==> config.mk <==
export PLATFORM = asap7
export DESIGN_NAME = io_peripherals
export DESIGN_NICKNAME = d
export VERILOG_FILES = /design/src/rtl/io_pkg.sv /design/src/rtl/io_debounce.sv /design/src/rtl/io_peripherals.sv
export SDC_FILE = /design/constraint.sdc
export NUM_CORES = 1
export LEC_CHECK = 0
export ABC_AREA = 1
export BUFFER_PORTS_ARGS = -buffer_cell BUFx2_ASAP7_75t_R
export CORE_AREA = 1 1 24.3 24.5
export CORNER = TC
export CTS_BUF_LIST = BUFx2_ASAP7_75t_R
export CTS_CLUSTER_DIAMETER = 40
export DETAILED_ROUTE_END_ITERATION = 10
export DIE_AREA = 0 0 25.3 25.5
export GPL_TIMING_DRIVEN = 0
export HOLD_SLACK_MARGIN = 3.0
export PLACE_DENSITY = 0.79
export SYNTH_ARGS = -nofsm -noshare
export SYNTH_HDL_FRONTEND = slang
export SYNTH_SLANG_ARGS = --single-unit
==> constraint.sdc <==
# times in ps, capacitances in fF
create_clock -name clk -period 350 [get_ports clk]
set_input_delay 70 -clock clk [delete_from_list [all_inputs] [get_ports clk]]
set_output_delay 70 -clock clk [all_outputs]
set_load 2 [all_outputs]
==> src/rtl/io_pkg.sv <==
// Shared constants and types for the I/O decoder and the peripheral bank.
package io_pkg;

  localparam int unsigned IO_LED_BIT = 0;
  localparam int unsigned IO_SW_BIT  = 1;
  localparam int unsigned IO_BTN_BIT = 2;

  localparam int unsigned IO_ADDR_LED = 32;
  localparam int unsigned IO_ADDR_SW  = 33;
  localparam int unsigned IO_ADDR_BTN = 34;

  typedef logic [2:0] io_en_t;

endpackage

==> src/rtl/io_debounce.sv <==
// One-bit 2-FF synchroniser followed by a counting debouncer.
// deb follows the synchronised pin only after DB_CYCLES consecutive mismatching cycles.
module io_debounce #(
  parameter int unsigned DB_CYCLES = 50000
) (
  input  logic clk,
  input  logic rst_n,
  input  logic pin_in,
  output logic deb,
  output logic rise
);

  localparam int unsigned CNT_W = $clog2(DB_CYCLES + 1);

  logic             r_sync1;
  logic             r_sync2;
  logic [CNT_W-1:0] r_cnt;
  logic             w_mismatch;
  logic             w_expire;

  assign w_mismatch = r_sync2 ^ deb;
  assign w_expire   = w_mismatch && (r_cnt == CNT_W'(DB_CYCLES - 1));

  // Counter runs only while the synchronised pin disagrees with deb.
  always_ff @(posedge clk or negedge rst_n) begin
    if (!rst_n) begin
      r_sync1 <= 1'b0;
      r_sync2 <= 1'b0;
      r_cnt   <= '0;
      deb     <= 1'b0;
      rise    <= 1'b0;
    end else begin
      r_sync1 <= pin_in;
      r_sync2 <= r_sync1;
      rise    <= w_expire & r_sync2;
      if (!w_mismatch) begin
        r_cnt <= '0;
      end else if (w_expire) begin
        r_cnt <= '0;
        deb   <= r_sync2;
      end else begin
        r_cnt <= r_cnt + CNT_W'(1);
      end
    end
  end

endmodule

==> src/rtl/io_peripherals.sv <==
// LED register, debounced switch/button inputs and CPU read mux.
// Define IO_BTN_LATCH_EN to read buttons as read-to-clear sticky press flags.
module io_peripherals
  import io_pkg::*;
#(
  parameter int unsigned DATA_W    = 32,
  parameter int unsigned N_LEDS    = 16,
  parameter int unsigned N_SW      = 16,
  parameter int unsigned N_BTN     = 4,
  parameter int unsigned DB_CYCLES = 50000
) (
  input  logic              clk,
  input  logic              rst_n,
  input  io_en_t            io_enable,
  input  logic [DATA_W-1:0] w_data,
  input  logic [N_SW-1:0]   sw_in,
  input  logic [N_BTN-1:0]  btn_in,
  output logic [N_LEDS-1:0] leds_out,
  output logic [DATA_W-1:0] r_data
);

  logic [N_SW-1:0]  w_sw_deb;
  logic [N_SW-1:0]  w_unused_sw_rise;
  logic [N_BTN-1:0] w_btn_deb;
  logic [N_BTN-1:0] w_btn_rise;
  logic [N_BTN-1:0] w_btn_word;
  logic             w_unused_wdata;

  // Only the low N_LEDS bits of store data reach the LEDs.
  assign w_unused_wdata = ^w_data;

  always_ff @(posedge clk or negedge rst_n) begin
    if (!rst_n) begin
      leds_out <= '0;
    end else if (io_enable[IO_LED_BIT]) begin
      leds_out <= w_data[N_LEDS-1:0];
    end
  end

  for (genvar i = 0; i < int'(N_SW); i++) begin : g_sw
    io_debounce #(.DB_CYCLES(DB_CYCLES)) u_db (
      .clk    (clk),
      .rst_n  (rst_n),
      .pin_in (sw_in[i]),
      .deb    (w_sw_deb[i]),
      .rise   (w_unused_sw_rise[i])
    );
  end

  for (genvar i = 0; i < int'(N_BTN); i++) begin : g_btn
    io_debounce #(.DB_CYCLES(DB_CYCLES)) u_db (
      .clk    (clk),
      .rst_n  (rst_n),
      .pin_in (btn_in[i]),
      .deb    (w_btn_deb[i]),
      .rise   (w_btn_rise[i])
    );
  end

`ifdef IO_BTN_LATCH_EN
  logic [N_BTN-1:0] r_btn_flag;
  logic             w_unused_btn_deb;

  assign w_unused_btn_deb = ^w_btn_deb;

  // A new press in the clearing cycle wins over the clear.
  always_ff @(posedge clk or negedge rst_n) begin
    if (!rst_n) begin
      r_btn_flag <= '0;
    end else begin
      r_btn_flag <= (r_btn_flag & ~{N_BTN{io_enable[IO_BTN_BIT]}}) | w_btn_rise;
    end
  end

  assign w_btn_word = r_btn_flag;
`else
  logic w_unused_btn_rise;

  assign w_unused_btn_rise = ^w_btn_rise;
  assign w_btn_word        = w_btn_deb;
`endif

  // Switch read outranks button read on an illegal multi-hot enable.
  always_comb begin
    r_data = '0;
    if (io_enable[IO_SW_BIT]) begin
      r_data[N_SW-1:0] = w_sw_deb;
    end else if (io_enable[IO_BTN_BIT]) begin
      r_data[N_BTN-1:0] = w_btn_word;
    end
  end

endmodule

# [Word level (Yosys, flattened, before mapping)]
# Cells that the tools add are included.
[totals] regBits=396 out_inout_bits=48 elab_cells=224
[classes] addsub=20 n_eq_ne=20 n_mux=43 bitwise_logic=20 reduce_logical=40
[ops] op="2-to-1 mux 16 bit" n=40
[ops] op="adder 16 x 1 -> 16 bit (second input constant)" n=20
[ops] op="== test 16 bit (second input constant)" n=20
[ops] op="AND reduction 2 bit" n=20
[ops] op="logical AND 1 bit" n=20
[ops] op="XOR 1 bit" n=20
[ops] op="2-to-1 mux 12 bit" n=1
[ops] op="2-to-1 mux 4 bit" n=2

# [Logic depth before layout (Yosys ltp)]
# Gate-level depths: netlist of the first run.
[logic_depth] word_depth=4 depth_mapped=8 depth_no_buf=8

# [Modules after synthesis]
# Synthesis of the first run repeated with hierarchy kept, for this count alone.
[unflattened] hier_cells=2432 hier_area_um2=344.627
[by_module_without_submodules] mod="io_debounce" n_inst=20 cells_per_inst=116 area_per_inst_um2=16.505
[by_module_without_submodules] mod="io_peripherals" n_inst=1 cells_per_inst=112 area_per_inst_um2=14.536

# [Worst setup path after synthesis of the first run]
# No wires, ideal clock.
[synth_timing] path_kind="reg-to-reg" from="register g_sw[9].u_db.r_cnt[0]" to="register g_sw[9].u_db.r_cnt[9]" setup_ps=24.2 arrival_time_ps=226.6 setup_slack_ps=99.2 path_stages_with_launch=7 period_less_slack_ps=250.8 cell_sequence="DFFASRHQNx1 NOR2x1 NAND2x1 NOR2x2 NAND2x1 XNOR2x2 NOR2x1"
[synth_via] elab_chain_cells=4 elab_cells_between_ends=5 cone_classes="add/sub (1); eq/ne (1); mux (2); reduce/logical (1)"
[synth_rtl] item="start: declaration" line_no="io_debounce.sv:17" source="logic [CNT_W-1:0] r_cnt;"
[synth_rtl] item="start signal: assignment" line_no="io_debounce.sv:42" source="r_cnt <= r_cnt + CNT_W'(1);"
[synth_rtl] item="parallel branches: the longest is 2 deep, another holds adder 16 x 1 -> 16 bit"
[synth_rtl] item="2-to-1 mux 16 bit (*)" line_no="io_debounce.sv:38" source="end else if (w_expire) begin"
[synth_rtl] item="2-to-1 mux 16 bit (*)" line_no="io_debounce.sv:36" source="if (!w_mismatch) begin"
# Mark *: on every way between the ends.
# A chain may end at the register's enable or synchronous reset.

# [Worst setup path after layout of the first run]
[layout_timing] from="register g_btn[2].u_db.deb" to="output r_data[2]"
[layout_via] elab_chain_cells=2
[layout_rtl] item="start: declaration" line_no="io_debounce.sv:9" source="output logic deb,"
[layout_rtl] item="start signal: assignment" line_no="io_debounce.sv:40" source="deb <= r_sync2;"
[layout_rtl] item="2-to-1 mux 4 bit" line_no="io_peripherals.sv:88" source="end else if (io_enable[IO_BTN_BIT]) begin"
[layout_rtl] item="2-to-1 mux 4 bit" line_no="io_peripherals.sv:86" source="if (io_enable[IO_SW_BIT]) begin"
[layout_rtl] item="end: declaration" line_no="io_peripherals.sv:19" source="output logic [DATA_W-1:0] r_data"
# No other way between the ends.

==> summary.md, run 1 <==
| Metric | Value |
|---|---|
| Outcome | `finished, final reports clean` |
| Lkg Pwr | `about 240 nW` |
| Arr. time, crit path | `262 ps` |
| Root Buffer | `BUFx2` |
| Final Wtd Congestion | `about 0.57` |
| TNS Setup | `0 ps` |
| First-pass GRT wire length | `8.77 mm` |
| Routed len/inst | `about 1.6 microns` |
| Overall power | `0.00185 W` |
| Fmax | `3.01 GHz` |
| Nets | `roughly 3000` |
| Largest net degree at the start of global routing | `90` |
| RSZ-0062 raised after global routing | `yes` |
| Worst setup path endpoint | `r_data[2]` |
| Setup CP Type | `reg -> out` |
| WL M2 | `1.90 mm` |
| Initial drt markers | `378` |
| Routed vias/inst | `approximately 6.5` |
| Worst hold margin | `22.1 ps` |
| Tcrit/Tclk final | `between 90% and 100%` |
| Share of post-route cells with drive strength above 1 | `21.3%` |
| DP Cell Count | `about 2900` |
| Mapped Avg Cell Area | `0.141 sq um` |
| Fin area | `370 sq um` |
| Class of the worst hold path | `in -> reg` |
| Rows | `between 80 and 90` |
| Post-Syn Area | `321 sq um` |
| Seq/Total Area, Yosys | `46.7%` |
| Die Y | `roughly 26 microns` |
| Routed vias | `20789` |
| Syn. warnings | `1` |
| Detailed Route WL | `5.11 mm` |
| Compound-Gate Fraction of Synth Area | `10.0%` |
| Htree depth | `3` |
| Reg2Reg Capture Point | `g_sw[9].u_db.r_cnt[9]$_DFF_PN0_` |
| M4 WL | `420 microns` |
| HPWL Detailed | `between 3 and 4 mm` |
| CP Launch Point | `g_btn[2].u_db.deb$_DFFE_PN0P_` |
| Detail Route Antenna Nets | `0` |
| R2r worst-path depth | `6` |
| Global Route Usage Sum | `9.80%` |
| Reg2Reg Setup Slack | `78 ps` |
| Vias in the first global route | `20244` |
| Routed wl M3 | `2.65 mm` |
| Syn Inst Count | `roughly 2300` |
| Die width | `25.3 microns` |
| N_diodes | `0` |
| TritonCTS clock tree | `done` |
| Final Max Slew Viols | `0` |
| Max Buffers Root-to-Sink | `3` |
| Yosys reg bits | `396` |
| I/O Buffers | `a little over 70` |
| Simple-gate portion of the synthesized area | `between 30 and 40%` |
| Power Dens Cells | `4990 mW/mm^2` |
| Cell Count, Final, Fillers Out | `3196` |
| Area grow syn2layout | `15.2%` |
| CTS sink cnt | `slightly below 400` |
| Slew at the pin closest to its max-slew limit | `158 ps` |
| Count of different cell masters after synthesis | `29` |
| Worst Skew | `around 9.5 ps` |
| Relative slew slack | `50.5%` |
| CP required | `280 ps` |
| Final hold violation count | `0` |
| Final min period | `about 330 ps` |
| DRC Markers | `0` |
| GRT overflow | `0` |
| Initial Utilization | `59.5%` |
| Peak VDD IR | `1.73 mV` |
| Combinational family with the most area after synthesis | `simple AND/OR/NAND/NOR gates` |
| Setup crit start kind | `flip-flop` |
| Largest fanout on the critical path | `2` |
| R2r startpoint | `g_sw[9].u_db.r_cnt[0]$_DFF_PN0_` |
| DIE AREA | `645 sq um` |
| Clock Latency Late Sink | `112 ps` |
| Clk slew on worst S/H paths | `27 ps` |
| Max-Cap Viols | `0` |
| Post-Place Cell Area | `about 350 sq um` |
| CP endpoint kind | `primary output` |
| XOR/XNOR share of the synthesized area | `4.49%` |
| DR pass1 iterations | `5` |
| Final setup fails | `0` |
| Number of top-level pins | `105` |
| CORE AREA | `roughly 540 sq um` |
| CTS Buf Count | `73` |
| Adder-cell share of the synthesized area | `0%` |
-- timing repair --
item / in CTS / in global routing
hold buffers: 133 / 0
setup endpoints to repair: 1 / 4
hold endpoints to repair: 101 / 0
setup buffers: 0 / 6
cloned: 0 / 0
pin swaps: 0 / 1
-- cells in the final DEF (no fill, tap or decap), types with 78 or more instances in the layout --
master,instances
TIEHIx1,396
BUFx2,336
NAND2x1,322
INVx1,292
AO21x1,94
AND2x2,93
AND3x1,134
OAI21x1,78
NOR2x1,433
DFFASRHQNx1,396
AOI21x1,78
-- through the flow --
step           setup WS, ps  util (%)
2_1_floorplan          99.2         -
3_3_place_gp           -482      64.7
3_5_place_dp           20.2      65.0
4_1_cts                3.74      68.4
5_1_grt               -1.16      68.6
6_report               18.2      68.6
-- flip-flops by register name, summed over array words and instances, names as in the netlist --
register	flops
g_sw.u_db.r_cnt	256
g_btn.u_db.r_cnt	64
g_sw.u_db.deb	16
g_sw.u_db.r_sync1	16
g_sw.u_db.r_sync2	16
leds_out	16
g_btn.u_db.deb	4
g_btn.u_db.r_sync1	4
g_btn.u_db.r_sync2	4
-- cell type report --
type / count / area [sq um]
plain buffers: 28 / 2.04
clock buffers: 107 / 7.80
clock inverters: 13 / 0.758
fillers: 2831 / 170
inverters: 302 / 13.4
multi-input cells: 1551 / 156
flip-flops and latches: 396 / 150
well taps: 172 / 5.02
tie cells: 412 / 18.0
repair buffers: 215 / 17.5
-- layer usage --
layer | global-route usage (%) | vias up | part of all wire (%)
M1 | - | 8154 | -
M2 | 22.3 | 11541 | 37
M3 | 20.9 | 949 | 52
M4 | 2.59 | 143 | 8.2
M5 | 2.15 | 2 | 2.6
M6 | 0 | 0 | 0.020
M7 | 0 | - | 0
-- synthesized netlist by cell type --
| library cell | number | area [sq um] |
|---|---|---|
| NOR2x1 | 433 | 37.9 |
| OR4x1 | 6 | 0.612 |
| AND4x1 | 31 | 3.16 |
| OR3x1 | 23 | 2.01 |
| XOR2x2 | 76 | 12.2 |
| DFFASRHQNx1 | 396 | 150 |
| NOR3x1 | 30 | 4.81 |
| AO22x1 | 1 | 0.131 |
| TIEHIx1 | 1 | 0.0437 |
| NOR2x2 | 11 | 1.60 |
| OA21x2 | 51 | 5.21 |
| NAND3x1 | 48 | 7.70 |
| NAND3x2 | 1 | 0.292 |
| XNOR2x2 | 14 | 2.25 |
| BUFx2 | 28 | 2.04 |
| NAND2x2 | 13 | 1.90 |
| OR2x2 | 10 | 0.875 |
| AOI211x1 | 3 | 0.525 |
| AO21x1 | 94 | 8.22 |
| NAND2x1 | 322 | 28.2 |
| AND2x2 | 93 | 8.14 |
| AND3x1 | 134 | 11.7 |
| NOR3x2 | 1 | 0.292 |
| INVx2 | 5 | 0.292 |
| OAI21x1 | 78 | 9.10 |
| INVx3 | 2 | 0.146 |
| TIELOx1 | 1 | 0.0437 |
| INVx1 | 295 | 12.9 |
| AOI21x1 | 78 | 9.10 |
-- how the worst min path moves through the flow --
stage	startpoint	slack, ps	endpoint	cells after the start
detailed placement	g_sw[6].u_db.r_sync1$_DFF_PN0_	47	g_sw[6].u_db.r_sync2$_DFF_PN0_	1
global placement	g_sw[13].u_db.r_sync1$_DFF_PN0_	47	g_sw[13].u_db.r_sync2$_DFF_PN0_	1
CTS	io_enable[0]	10	leds_out[15]$_DFFE_PN0P_	5
global route	sw_in[8]	6	g_sw[8].u_db.r_sync1$_DFF_PN0_	5
floorplan	g_btn[0].u_db.r_sync1$_DFF_PN0_	47	g_btn[0].u_db.r_sync2$_DFF_PN0_	1
finish	io_enable[0]	22	leds_out[15]$_DFFE_PN0P_	5
-- report_power, final --
| part | switching [W] | internal [W] | total [W] |
|---|---|---|---|
| sequential | 0.0000250 | 0.000819 | 0.000844 |
| clock | 0.000483 | 0.000308 | 0.000791 |
| combinational | 0.000135 | 0.0000787 | 0.000213 |
| total | 0.000642 | 0.00121 | 0.00185 |
-- kinds of logic after synthesis --
logic type	after synthesis
other cells	2
compound gates	305
flops	396
buf+inv	330
xor+xnor	90
simple gates	1156
-- worst max-delay path, stage by stage (launching register included) --
cell and delay [ps]:
DFFASRHQNx1 68, INVx2 18, AND3x1 27, AO21x1 17
BUFx3 19
Power figures use the tool's default switching activity.
==> run 2: changes to the inputs <==
RECOVER_POWER = 25   (was not set)
==> run 2 against run 1 <==
- the flow now finishes with violations (max-slew violations)
- global-route usage unchanged
- sequential power about the same
- final cell count is the same
- register-to-register slack barely moved
- die area did not move
- clock power barely moved
- via count about the same
- final area is 0.15% lower
- routed wire length hardly changed
- critical path type unchanged
- highest routed layer unchanged
==> summary.md, run 2 (synthesis gave the netlist of run 1 again) <==
| Metric | Value |
|---|---|
| Clock Latency Late Sink | `112 ps (about the same)` |
| Max reg flops | `256 (unchanged)` |
| Routed vias/inst | `6.50 (about the same)` |
| WL M2 | `1.90 mm (about the same)` |
| Max Buffers Root-to-Sink | `3 (unchanged)` |
| Top flop regs | `g_sw.u_db.r_cnt: 256 flops, g_btn.u_db.r_cnt: 64 flops (unchanged)` |
| Relative slew slack | `-27.4% (was 50.5%)` |
| DRC Markers | `0 (unchanged)` |
| Class of the worst hold path | `in -> reg (unchanged)` |
| Slew at the pin closest to its max-slew limit | `408 ps (was 158 ps)` |
| N_diodes | `0 (unchanged)` |
| Routed wl M3 | `2.66 mm (was 2.65 mm)` |
| Die width | `25.3 microns (unchanged)` |
| Crit-path max cell delay | `68 ps (about the same)` |
| M4 WL | `422 microns (was 420 microns)` |
| Slowest-stage cell, CP | `DFFASRHQNx1 (unchanged)` |
| Setup CP Type | `reg -> out (unchanged)` |
| Number of top-level pins | `105 (unchanged)` |
| GRT overflow | `0 (unchanged)` |
| TritonCTS clock tree | `done (unchanged)` |
| Root Buffer | `BUFx2 (unchanged)` |
| HPWL Detailed | `3.59 mm (unchanged)` |
| Final Wtd Congestion | `0.571 (unchanged)` |
| Hold path cells | `5 (unchanged)` |
| Initial drt markers | `383 (was 378)` |
| Largest net degree at the start of global routing | `90 (unchanged)` |
| First-pass GRT wire length | `8.77 mm (unchanged)` |
| CP required | `280 ps (about the same)` |
| Peak VDD IR | `1.73 mV (about the same)` |
| DR pass1 iterations | `5 (unchanged)` |
| Rows | `86 (unchanged)` |
| Filler cells | `2833 (was 2831)` |
| Final WS setup | `18.5 ps (was 18.2 ps)` |
| Arr. time, crit path | `262 ps (about the same)` |
| Final Max Slew Viols | `86 (was 0)` |
| Routed len/inst | `1.60 microns (about the same)` |
| Final setup fails | `0 (unchanged)` |
| Setup WS pre-CTS | `20.2 ps (unchanged)` |
| Post-Place Cell Area | `352 sq um (unchanged)` |
| Die Y | `25.5 microns (unchanged)` |
| Failing checks | `max-slew violations` |
| Outcome | `complete, but fails checks (was finished, final reports clean)` |
| Detail Route Antenna Nets | `0 (unchanged)` |
| Commonest non-fill, non-tap cell in the layout | `NOR2x1 (unchanged)` |
| Lkg Pwr | `237 nW (was 238 nW)` |
| Initial Utilization | `59.5% (unchanged)` |
| Fin area | `370 sq um (about the same)` |
| Htree depth | `3 (unchanged)` |
| CP Cell Sequence | `INVx2, AND3x1, AO21x1, BUFx3 (unchanged)` |
| DIE AREA | `645 sq um (unchanged)` |
| I/O Buffers | `72 (unchanged)` |
| Worst Skew | `9.57 ps (was 9.47 ps)` |
| R2r worst-path depth | `6 (unchanged)` |
| Power Dens Cells | `4990 mW/mm^2 (about the same)` |
| Fmax | `3.02 GHz (was 3.01 GHz)` |
| Clk slew on worst S/H paths | `26 ps (was 27 ps)` |
| Commonest cells after routing, fill and taps aside | `NOR2x1, DFFASRHQNx1, TIEHIx1, BUFx2, NAND2x1 (unchanged)` |
| Largest fanout on the critical path | `2 (unchanged)` |
| Overall power | `0.00185 W (about the same)` |
| Max-Cap Viols | `0 (unchanged)` |
| CP endpoint kind | `primary output (unchanged)` |
| Top reg by flops | `g_sw.u_db.r_cnt (unchanged)` |
| Nets | `3036 (unchanged)` |
| RSZ-0062 raised after global routing | `yes (unchanged)` |
| Routed vias | `20777 (was 20789)` |
| CTS Buf Count | `73 (unchanged)` |
| Vias in the first global route | `20244 (unchanged)` |
| Area grow syn2layout | `15.1% (was 15.2%)` |
| CTS sink cnt | `396 (unchanged)` |
| Global Route Usage Sum | `9.80% (unchanged)` |
| Share of post-route cells with drive strength above 1 | `21.3% (unchanged)` |
| Tcrit/Tclk final | `94.7% (was 94.8%)` |
| Detailed Route WL | `5.11 mm (about the same)` |
| Final min period | `332 ps (about the same)` |
| Setup crit start kind | `flip-flop (unchanged)` |
| Final hold violation count | `0 (unchanged)` |
| CORE AREA | `540 sq um (unchanged)` |
run 2: cell count changes in the layout (fill, tap and decap cells not counted):
cell / change
BUFx8: -2
BUFx4: +1
BUFx24: -1
BUFx2: +2
run 2: cell type report:
type / count / area, sq um / share of cell area [%]
Inverter: 302 / 13.4 / 3.62
Timing Repair Buffer: 215 / 16.9 / 4.57
Tap cell: 172 / 5.02 / 1.36
Sequential cell: 396 / 150 / 40.6
Tie cell: 412 / 18.0 / 4.87
Clock inverter: 13 / 0.758 / 0.205
Buffer: 28 / 2.04 / 0.552
Clock buffer: 107 / 7.80 / 2.11
Multi-Input combinational cell: 1551 / 156 / 42.1
run 2: critical path, delay by kind of cell, from the launching register on:
family                 cells  cell delay (ps)
buffers and inverters      2               37
and+or+nand+nor            1               27
AOI/OAI and AO/OA          1               17
DFF                        1               68
run 2: per-layer routing:
metal | up-vias | global-route usage [%] | share of wire [%]
M1 | 8154 | - | -
M2 | 11539 | 22.3 | 37
M3 | 939 | 20.9 | 52
M4 | 143 | 2.59 | 8.3
M5 | 2 | 2.15 | 2.6
M6 | 0 | 0 | 0.020
M7 | - | 0 | 0
run 2: report_power, final:
group | internal (W) | switching, W
Clock | 0.000308 | 0.000483
Combinational | 0.0000767 | 0.000134
Sequential | 0.000819 | 0.0000250
Total | 0.00120 | 0.000642
run 2: path summary, 6_finish.rpt:
check,startpoint,slack [ps],to
worst max-delay path,g_btn[2].u_db.deb$_DFFE_PN0P_,18,r_data[2]
worst min-delay path,io_enable[0],22,leds_out[15]$_DFFE_PN0P_
worst max register to register,g_sw[9].u_db.r_cnt[0]$_DFF_PN0_,78,g_sw[9].u_db.r_cnt[9]$_DFF_PN0_
worst min register to register,g_sw[6].u_db.r_sync1$_DFF_PN0_,38,g_sw[6].u_db.r_sync2$_DFF_PN0_
max in group asynchronous,rst_n,122,g_sw[7].u_db.r_cnt[8]$_DFF_PN0_
min in group asynchronous,rst_n,25,g_sw[12].u_db.r_cnt[5]$_DFF_PN0_
run 2: metrics by stage:
stage          hold slack [ps]  instances  utilization, %  setup TNS [ps]
2_1_floorplan             46.6       2689               -               0
3_3_place_gp              46.9       2933            64.7         -171288
3_5_place_dp              47.1       2937            65.0               0
4_1_cts                   10.1       3190            68.4               0
5_1_grt                   5.51       3196            68.5           -1.16
6_report                  21.9       3196            68.5               0
run 2: timing repair:
action	CTS	global route
hold endpoints to repair	101	0
setup endpoints to repair	1	4
setup buffers	0	6
hold buffers	133	0
pin swaps	0	1
==> run 3: changes to the inputs <==
REMOVE_ABC_BUFFERS = 1   (was not set)
==> run 3 against run 2 <==
- the run still ends with max-slew violations unresolved
- core utilization decreased by 0.36 points
- flip-flop and latch count unchanged
- setup slack got worse by 14 ps
- final area decreased by 0.53%
- maximum frequency decreased by 4.1%
- final cell count decreased by 0.66%
- sequential share of layout area increased by 0.22 points
- via count decreased by 1.6%
- largest cell class unchanged
- highest routed layer is now M5
==> summary.md, run 3 (synthesis gave the netlist of run 1 again) <==
| Metric | Value |
|---|---|
| Outcome | `complete, but fails checks (unchanged)` |
| Failing checks | `max-slew violations (unchanged)` |
| GRT overflow | `0 (unchanged)` |
| Max-Cap Viols | `0 (unchanged)` |
| Global Route Usage Sum | `9.57% (was 9.80%)` |
| Vias in the first global route | `19976 (was 20244)` |
| DP Cell Count | `2909 (was 2937)` |
| Die width | `25.3 microns (unchanged)` |
| Worst setup path endpoint | `g_sw[10].u_db.r_cnt[8]$_DFF_PN0_ (was r_data[2])` |
| Routed vias | `20441 (was 20777)` |
| DRC Markers | `0 (unchanged)` |
| DIE AREA | `645 sq um (unchanged)` |
| Largest net degree at the start of global routing | `99 (was 90)` |
| CP Cell Sequence | `BUFx2, BUFx2, BUFx2, BUFx4, BUFx2, BUFx24, BUFx24 (was INVx2, AND3x1, AO21x1, BUFx3)` |
| Top reg by flops | `g_sw.u_db.r_cnt (unchanged)` |
| Clock Latency Late Sink | `111 ps (was 112 ps)` |
| First-pass GRT wire length | `8.62 mm (was 8.77 mm)` |
| Setup CP Type | `in -> async (was reg -> out)` |
| Crit-path max cell delay | `126 ps (was 68 ps)` |
| Hold path startpoint | `sw_in[0] (was io_enable[0])` |
| R2r worst-path depth | `6 (unchanged)` |
| Reg2Reg Setup Slack | `75 ps (was 78 ps)` |
| Max reg flops | `256 (unchanged)` |
| Lkg Pwr | `234 nW (was 237 nW)` |
| Nets | `3006 (was 3036)` |
| Fin area | `368 sq um (was 370 sq um)` |
| Top delay family on crit path | `buffers and inverters (was flip-flops)` |
| Fmax | `2.89 GHz (was 3.02 GHz)` |
| Commonest non-fill, non-tap cell in the layout | `NOR2x1 (unchanged)` |
| Reg2Reg Capture Point | `g_sw[9].u_db.r_cnt[9]$_DFF_PN0_ (unchanged)` |
| Worst Skew | `13.0 ps (was 9.57 ps)` |
| CTS Buf Count | `71 (was 73)` |
| Post-Place Cell Area | `349 sq um (was 352 sq um)` |
| Final Max Slew Viols | `136 (was 86)` |
| Largest fanout on the critical path | `98 (was 2)` |
| Cell Count, Final, Fillers Out | `3175 (was 3196)` |
| Initial Utilization | `59.5% (unchanged)` |
| Clk slew on worst S/H paths | `27 ps (was 26 ps)` |
| N_diodes | `0 (unchanged)` |
| Top flop regs | `g_sw.u_db.r_cnt: 256 flops, g_btn.u_db.r_cnt: 64 flops (unchanged)` |
| Peak VDD IR | `1.84 mV (was 1.73 mV)` |
| HPWL Detailed | `3.54 mm (was 3.59 mm)` |
| Final min period | `346 ps (was 332 ps)` |
| CP required | `474 ps (was 280 ps)` |
| Htree depth | `3 (unchanged)` |
| Root Buffer | `BUFx2 (unchanged)` |
| Setup crit start kind | `primary input (was flip-flop)` |
| Detailed Route WL | `4.98 mm (was 5.11 mm)` |
| Cell depth of the worst setup path | `7 (was 4)` |
| Number of buffers and inverters on the critical path | `7 (was 2)` |
| CTS sink cnt | `396 (unchanged)` |
| Routed vias/inst | `6.44 (was 6.50)` |
| CP Launch Point | `rst_n (was g_btn[2].u_db.deb$_DFFE_PN0P_)` |
| Area grow syn2layout | `14.5% (was 15.1%)` |
| Relative slew slack | `-29.8% (was -27.4%)` |
| Rows | `86 (unchanged)` |
| Initial drt markers | `362 (was 383)` |
| Routed len/inst | `1.57 microns (was 1.60 microns)` |
| Power Dens Cells | `5020 mW/mm^2 (was 4990 mW/mm^2)` |
| Detail Route Antenna Nets | `0 (unchanged)` |
| Final Wtd Congestion | `0.558 (was 0.571)` |
| Number of top-level pins | `105 (unchanged)` |
| CORE AREA | `540 sq um (unchanged)` |
| TritonCTS clock tree | `done (unchanged)` |
| Crit path top cell by count | `BUFx2` |
| Die Y | `25.5 microns (unchanged)` |
| I/O Buffers | `72 (unchanged)` |
| Tcrit/Tclk final | `98.8% (was 94.7%)` |
| DR pass1 iterations | `6 (was 5)` |
| Final hold violation count | `0 (unchanged)` |
| RSZ-0062 raised after global routing | `yes (unchanged)` |
| Final setup fails | `0 (unchanged)` |
| Slowest-stage cell, CP | `BUFx2 (was DFFASRHQNx1)` |
| Max Buffers Root-to-Sink | `3 (unchanged)` |
| Commonest cells after routing, fill and taps aside | `NOR2x1, DFFASRHQNx1, TIEHIx1, NAND2x1, BUFx2 (was NOR2x1, DFFASRHQNx1, TIEHIx1, BUFx2, NAND2x1)` |
| Class of the worst hold path | `in -> reg (unchanged)` |
| WL M2 | `1.90 mm (about the same)` |
| Routed wl M3 | `2.58 mm (was 2.66 mm)` |
| Arr. time, crit path | `470 ps (was 262 ps)` |
| Share of post-route cells with drive strength above 1 | `20.7% (was 21.3%)` |
| CP endpoint kind | `asynchronous set/reset pin (was primary output)` |
| M4 WL | `388 microns (was 422 microns)` |
| TNS Setup | `0 ps (unchanged)` |
| R2r startpoint | `g_sw[9].u_db.r_cnt[0]$_DFF_PN0_ (unchanged)` |
| Slew at the pin closest to its max-slew limit | `415 ps (was 408 ps)` |
-- run 3: changes by cell type in the layout (fill, tap and decap cells not counted) --
cell	delta
BUFx24	-1
INVx2	+7
INVx1	-1
INVx3	+1
BUFx2	-28
BUFx3	+1
-- run 3: area by class of cell --
cell class / instances / area, sq um
Clock buffer: 107 / 7.80
Clock inverter: 20 / 1.18
Fill cell: 2797 / 172
Inverter: 302 / 13.4
Multi-Input combinational cell: 1551 / 156
Sequential cell: 396 / 150
Tap cell: 172 / 5.02
Tie cell: 412 / 18.0
Timing Repair Buffer: 215 / 16.6
-- run 3: worst min-delay path by stage --
stage,end,cells past startpoint
floorplan,g_btn[0].u_db.r_sync2$_DFF_PN0_,1
global placement,g_sw[10].u_db.r_sync2$_DFF_PN0_,1
detailed placement,g_sw[8].u_db.r_sync2$_DFF_PN0_,1
CTS,g_sw[12].u_db.r_cnt[8]$_DFF_PN0_,4
global route,leds_out[1]$_DFFE_PN0P_,5
finish,g_sw[0].u_db.r_sync1$_DFF_PN0_,5
-- run 3: what timing repair did --
item | in CTS | in global routing
hold endpoints to repair | 90 | 3
hold buffers | 129 | 3
setup endpoints to repair | 9 | 4
setup buffers | 0 | 7
resized for setup | 2 | 4
pin swaps | 0 | 1
-- run 3: per-layer routing --
layer,vias up,share of wire (%),track usage [%]
M3,793,52,20.5
M1,8103,-,-
M5,0,2.3,1.98
M2,11414,38,21.7
M4,131,7.8,2.66
M6,0,0,0
M7,-,0,0
-- run 3: power by group --
group	total [W]	switching (W)	internal, W
logic	0.000205	0.000133	0.0000719
clock network	0.000799	0.000486	0.000313
registers	0.000843	0.0000247	0.000819
-- run 3: metrics by stage --
stage               utilization, %  total power (W)  hold slack (ps)  setup slack, ps
floorplan                        -         0.000987             46.6             91.2
global placement              64.3          0.00104             46.7             -476
detailed placement            64.7          0.00105             47.1            -20.7
CTS                           68.1          0.00186             3.27             2.36
global route                  68.1          0.00193             6.79            -2.48
finish                        68.1          0.00185             24.7             4.30
-- run 3: worst register-to-register path: cells and delay by family (launching register included) --
kind / cells / stage delay [ps]
XOR/XNOR: 1 / 42
flip-flops: 1 / 71
AND/OR/NAND/NOR: 5 / 141
